==> config.mk <==
export PLATFORM = asap7
export DESIGN_NAME = mem_request_queue
export DESIGN_NICKNAME = d
export VERILOG_FILES = /design/src/rtl/mem_request_queue.sv
export SDC_FILE = /design/constraint.sdc
export NUM_CORES = 2
export LEC_CHECK = 0
export BUFFER_PORTS_ARGS = -buffer_cell BUFx2_ASAP7_75t_R
export CORE_UTILIZATION = 55
export CORNER = BC
export CTS_CLUSTER_SIZE = 16
export DETAILED_ROUTE_END_ITERATION = 12
export PLACE_DENSITY = 0.79
export SYNTH_ARGS = -nofsm -noshare
export SYNTH_HDL_FRONTEND = slang
export SYNTH_SLANG_ARGS = --single-unit
==> constraint.sdc <==
# times in ps, capacitances in fF
create_clock -name ACLK -period 1115 [get_ports ACLK]
set_input_delay 278.75 -clock ACLK [delete_from_list [all_inputs] [get_ports ACLK]]
set_output_delay 278.75 -clock ACLK [all_outputs]
set_load 1 [all_outputs]
==> src/rtl/mem_request_queue.sv <==
// rtl/mem_request_queue.sv - in-order request FIFO issuing one request at a time to a bridge user port
// Optional write completion responses: define MEM_REQUEST_QUEUE_WRITE_ACK_EN.
module mem_request_queue #(
  parameter int ADDR_WIDTH     = 32,
  parameter int DATA_WIDTH     = 128,
  parameter int FIFO_DEPTH_LOG = 3
) (
  input  logic                    ACLK,
  input  logic                    ARESET,
  input  logic                    req_valid,
  output logic                    req_ready,
  input  logic                    req_write,
  input  logic [ADDR_WIDTH-1:0]   req_addr,
  input  logic [DATA_WIDTH-1:0]   req_wdata,
  output logic                    rsp_valid,
  input  logic                    rsp_ready,
  output logic                    rsp_write,
  output logic [DATA_WIDTH-1:0]   rsp_rdata,
  output logic [ADDR_WIDTH-1:0]   user_addr,
  output logic                    user_read_enable,
  output logic                    user_write_enable,
  output logic [DATA_WIDTH-1:0]   user_write_data,
  input  logic [DATA_WIDTH-1:0]   user_read_data,
  input  logic                    user_ready,
  output logic [FIFO_DEPTH_LOG:0] queue_count
);
  localparam int DEPTH = 1 << FIFO_DEPTH_LOG;
  localparam logic [FIFO_DEPTH_LOG:0] FULL_COUNT = (FIFO_DEPTH_LOG+1)'(DEPTH);
  localparam logic [FIFO_DEPTH_LOG:0] PTR_ONE    = (FIFO_DEPTH_LOG+1)'(1);

  typedef enum logic [1:0] {IDLE, WAIT, RESP} state_t;

  logic [ADDR_WIDTH-1:0] addr_mem  [DEPTH];
  logic [DATA_WIDTH-1:0] wdata_mem [DEPTH];
  logic                  write_mem [DEPTH];

  logic [FIFO_DEPTH_LOG:0] wr_ptr_q, rd_ptr_q, count_q, count_d;
  logic full, empty, push, pop;

  state_t                state_q;
  logic                  tag_q;
  logic [ADDR_WIDTH-1:0] user_addr_q;
  logic [DATA_WIDTH-1:0] user_wdata_q;
  logic                  user_rd_en_q, user_wr_en_q;
  logic                  rsp_valid_q;
  logic [DATA_WIDTH-1:0] rsp_rdata_q;

  assign full        = (count_q == FULL_COUNT);
  assign empty       = (count_q == '0);
  assign push        = req_valid && !full;
  assign pop         = (state_q == IDLE) && !empty;
  assign req_ready   = !full;
  assign queue_count = count_q;

  always_comb begin
    count_d = count_q;
    if (push && !pop) begin
      count_d = count_q + PTR_ONE;
    end else if (pop && !push) begin
      count_d = count_q - PTR_ONE;
    end
  end

  // Storage needs no reset: entries are only read once counted in.
  always_ff @(posedge ACLK) begin
    if (push) begin
      addr_mem[wr_ptr_q[FIFO_DEPTH_LOG-1:0]]  <= req_addr;
      wdata_mem[wr_ptr_q[FIFO_DEPTH_LOG-1:0]] <= req_wdata;
      write_mem[wr_ptr_q[FIFO_DEPTH_LOG-1:0]] <= req_write;
    end
  end

  always_ff @(posedge ACLK or posedge ARESET) begin
    if (ARESET) begin
      wr_ptr_q <= '0;
      rd_ptr_q <= '0;
      count_q  <= '0;
    end else begin
      if (push) wr_ptr_q <= wr_ptr_q + PTR_ONE;
      if (pop)  rd_ptr_q <= rd_ptr_q + PTR_ONE;
      count_q <= count_d;
    end
  end

`ifdef MEM_REQUEST_QUEUE_WRITE_ACK_EN
  logic rsp_write_q;
  assign rsp_write = rsp_write_q;
`else
  assign rsp_write = 1'b0;
`endif

  always_ff @(posedge ACLK or posedge ARESET) begin
    if (ARESET) begin
      state_q      <= IDLE;
      tag_q        <= 1'b0;
      user_addr_q  <= '0;
      user_wdata_q <= '0;
      user_rd_en_q <= 1'b0;
      user_wr_en_q <= 1'b0;
      rsp_valid_q  <= 1'b0;
      rsp_rdata_q  <= '0;
`ifdef MEM_REQUEST_QUEUE_WRITE_ACK_EN
      rsp_write_q  <= 1'b0;
`endif
    end else begin
      user_rd_en_q <= 1'b0;
      user_wr_en_q <= 1'b0;
      case (state_q)
        IDLE: begin
          if (!empty) begin
            user_addr_q  <= addr_mem[rd_ptr_q[FIFO_DEPTH_LOG-1:0]];
            user_wdata_q <= write_mem[rd_ptr_q[FIFO_DEPTH_LOG-1:0]] ?
                            wdata_mem[rd_ptr_q[FIFO_DEPTH_LOG-1:0]] : '0;
            user_rd_en_q <= !write_mem[rd_ptr_q[FIFO_DEPTH_LOG-1:0]];
            user_wr_en_q <= write_mem[rd_ptr_q[FIFO_DEPTH_LOG-1:0]];
            tag_q        <= write_mem[rd_ptr_q[FIFO_DEPTH_LOG-1:0]];
            state_q      <= WAIT;
          end
        end
        WAIT: begin
          if (user_ready) begin
`ifdef MEM_REQUEST_QUEUE_WRITE_ACK_EN
            rsp_valid_q <= 1'b1;
            rsp_write_q <= tag_q;
            rsp_rdata_q <= tag_q ? '0 : user_read_data;
            state_q     <= RESP;
`else
            // Unacknowledged writes retire straight back to IDLE.
            if (tag_q) begin
              state_q <= IDLE;
            end else begin
              rsp_valid_q <= 1'b1;
              rsp_rdata_q <= user_read_data;
              state_q     <= RESP;
            end
`endif
          end
        end
        RESP: begin
          if (rsp_ready) begin
            rsp_valid_q <= 1'b0;
            state_q     <= IDLE;
          end
        end
        default: state_q <= IDLE;
      endcase
    end
  end

  assign user_addr         = user_addr_q;
  assign user_write_data   = user_wdata_q;
  assign user_read_enable  = user_rd_en_q;
  assign user_write_enable = user_wr_en_q;
  assign rsp_valid         = rsp_valid_q;
  assign rsp_rdata         = rsp_rdata_q;

  a_ready_only_in_wait: assert property (
    @(posedge ACLK) disable iff (ARESET) user_ready |-> (state_q == WAIT));

endmodule

==> impl_results.md <==
* Die Y-Extent at 45.5 um
* Area of the multi-input gates at about 460 um2
* Syn. warnings at 1
* Die W at between 40 and 50 um
* Hold Crit Endpoint: user_write_data[47]
* Max cap viols at 0
* Die area at slightly above 2000 um2
* Skew-Pair Late Insertion Delay at roughly 83 ps
* R2R cell count at 8
* CTS buffer count at 109
* Share of cells above drive strength 1 at about 23%
* Total placed cells including tap cells at a little under 9000
* Worst path required time at 1179 ps
* FF-to-FF setup slack at between 500 and 600 ps
* Hold Buf Count CTS at 0
* Post-detail-place hpwl at approximately 13000 um
* Setup TNS at 0 ps
* Core Rows at 160
* Slew Viols, Final at between 100 and 150
* Setup CP Type: in -> reg
* Num ports at ~590
* CP endpoint kind: flip-flop
* Grt ovf at 0
* Max Fclk at ~1700 MHz
* Fill count at between 9000 and 10000
* Most common cell after layout, fill and taps aside: DFFHQNx1
* Hold Path Class: reg -> reg
* RR Endpoint: user_write_data[65]
* Fin Clk Skew at 11.8 ps
* Register area share after synthesis at between 40 and 50%
* Crit Path Max Fanout at 63
* Final instance area at 1120 um2
* Area leader, netlist: DFFHQNx1
* Min-delay src: user_write_data[47]
* Initial DRC count at around 1900
* Detail Route Antenna Nets at 0
* Diodes inserted at 0
* Post CTS Setup Buffer Count at 0
* Final Hold Viols at 0
* Synth async-reset ratio at roughly a fifth
* Slowest stage delay, CP at slightly above 100 ps
* Worst R2R Start: rd_ptr_q[1]
* Tcrit/Tclk final at between 50% and 60%
* Initial core utilization at between 50% and 60%
* Cell Area, Placed at roughly 1100 um2
* CTS tree: built
* First-pass GRT wire length at roughly 34000 um
* Peak VDD IR at ~0.0048 V
* M3 wire len at about 10000 um
* Final setup viols at 0
* Nets at ~8700
* Post-Syn Area at about 1000 um2
* Cells along the critical path: BUFx2 > OA211x2 > BUFx6f > NAND2x2 > BUFx3 > AO21x1
* Synth Instances at ~8000
* Pleak at between 0.6 and 0.7 uW
* Sink Count at between 1500 and 2000
* Most frequent cells in the layout: 1288 x DFFHQNx1, 1128 x NOR2x1, 1028 x AO21x1, 946 x INVx1, 906 x NAND2x1
* Core area at roughly 1900 um2
* Worst hold stages at 1
* Synth cell types at 31
* Routed WL at between 20000 and 25000 um
* Total track usage at between 10 and 15%
* Post-synth top flop: DFFHQNx1
* Slew HR at -20.0%
* Number of global-route vias before repair at 62600
* CP startpoint kind: input port
* Avg Cell Area, Syn at ~0.13 um2
* CP max-delay cell: NAND2x2
* DR WL/cell at about 2.5 um
* Area taken by flip-flops and latches at 491 um2
* Root Driver: BUFx16f
* Tightest Pin Transition at between 300 and 400 ps
* Vias per cell at slightly below 8
* Final Wtd Congestion at around 0.55
* Non-filler cells, final at slightly below 9000
* Residual DRC at 0
* Min Tclk post-route at between 500 and 600 ps
* DRT Pass-1 Iters at 5
* P per Cell Area at roughly 11000 nW/um2
* I/O Buffers at 589
* WL M4 at approximately 2900 um
* Top cells by area, synth: DFFHQNx1 36%, DFFASRHQNx1 11%, NOR2x1 9.5%
* Flops & latches, synth at 1592
* Total power at 12800 uW
* Status: finished with violations
* Htree depth at 3
* CTS max path bufs at 3
* Worst path arrival time at 645 ps
* PostCTS Resize Cnt at 0
* Largest net degree at the start of global routing at around 140
* Vias after detailed routing at slightly below 70000
* M2 WL at 8130 um
* Clk pin slew, worst setup/hold paths at between 10 and 15 ps
* Failing checks: slew limit
* Post-synth top area share at between 30% and 40%
* Unrepaired setup endpoints after global routing: false
* Synth-to-Final Area Change at 7.07%
* Core Util, Final at between 50% and 60%
==> cell type report <==
class / count / area share (%)
Sequential cell: 1592 / 44.0
Multi-Input combinational cell: 4814 / 40.8
Tie cell: 305 / 1.19
Clock buffer: 164 / 4.60
Inverter: 949 / 3.73
Timing Repair Buffer: 662 / 4.65
Clock inverter: 2 / 0.0418
Tap cell: 401 / 1.05
==> routing by layer <==
layer / track usage [%] / vias up
M6: 0 / 2
M3: 24.8 / 4366
M2: 30.0 / 38100
M7: 0 / -
M4: 3.22 / 459
M1: - / 26600
M5: 2.59 / 4
==> synth_stat cells (36+ instances only) <==
cell type,count
INVx1,949
BUFx3,92
OA211x2,642
NOR2x1,1129
NAND2x1,907
AO21x1,1029
OAI22x1,129
AO21x2,300
OR3x1,322
BUFx2,455
AND3x1,198
OA21x2,130
DFFASRHQNx1,304
DFFHQNx1,1288
BUFx6f,36
==> cell families (layout without fill, tap and decap cells) <==
| group | Yosys count | after routing | synth area share (%) |
|---|---|---|---|
| AOI/OAI and AO/OA | 2236 | 2236 | 21.9 |
| and+or+nand+nor | 2570 | 2570 | 21.6 |
| DFF | 1592 | 1592 | 47.1 |
| other | 2 | 305 | 0.00839 |
| xor gates and xnor gates | 7 | 7 | 0.108 |
| adders and majority gates | 1 | 1 | 0.0196 |
| buffers and inverters | 1570 | 1777 | 9.32 |
==> metrics by stage <==
| stage | setup WS (ps) | hold WS (ps) |
|---|---|---|
| global route | 551 | 39.1 |
| CTS | 545 | 38.8 |
| floorplan | 256 | 37.3 |
| finish | 533 | 38.8 |
| detailed placement | 450 | 38.5 |
| global placement | 459 | 38.4 |
==> state kept, by name, summed over array words and instances (netlist names) <==
name	cells
rsp_rdata	128
wdata_mem	1024
addr_mem	256
tag_q	1
user_write_enable	1
user_write_data	128
user_addr	32
state_q	2
write_mem	8
rsp_valid	1
queue_count	4
user_read_enable	1
wr_ptr_q	3
rd_ptr_q	3
==> critical path: cells and delay by family <==
| kind | cells | cell delay, ps |
|---|---|---|
| AOI/OAI and AO/OA | 2 | 64 |
| buffers and inverters | 3 | 94 |
| and+or+nand+nor | 1 | 101 |
==> worst max path at each step <==
| stage | from | endpoint | slack (ps) | cells past startpoint |
|---|---|---|---|---|
| finish | req_valid | wdata_mem[7][52] | 533 | 6 |
| global route | req_valid | wdata_mem[5][82] | 551 | 7 |
| detailed placement | req_valid | wdata_mem[7][9] | 450 | 6 |
| CTS | req_valid | wdata_mem[7][52] | 545 | 6 |
| floorplan | ARESET | queue_count[0] | 256 | 1 |
| global placement | req_valid | wdata_mem[7][59] | 459 | 6 |
==> report_power, final <==
part	switching, uW	internal [uW]
logic	2690	3040
registers	793	4120
clock network	777	1360
total	4260	8510
(Power assumes the default switching activity.)
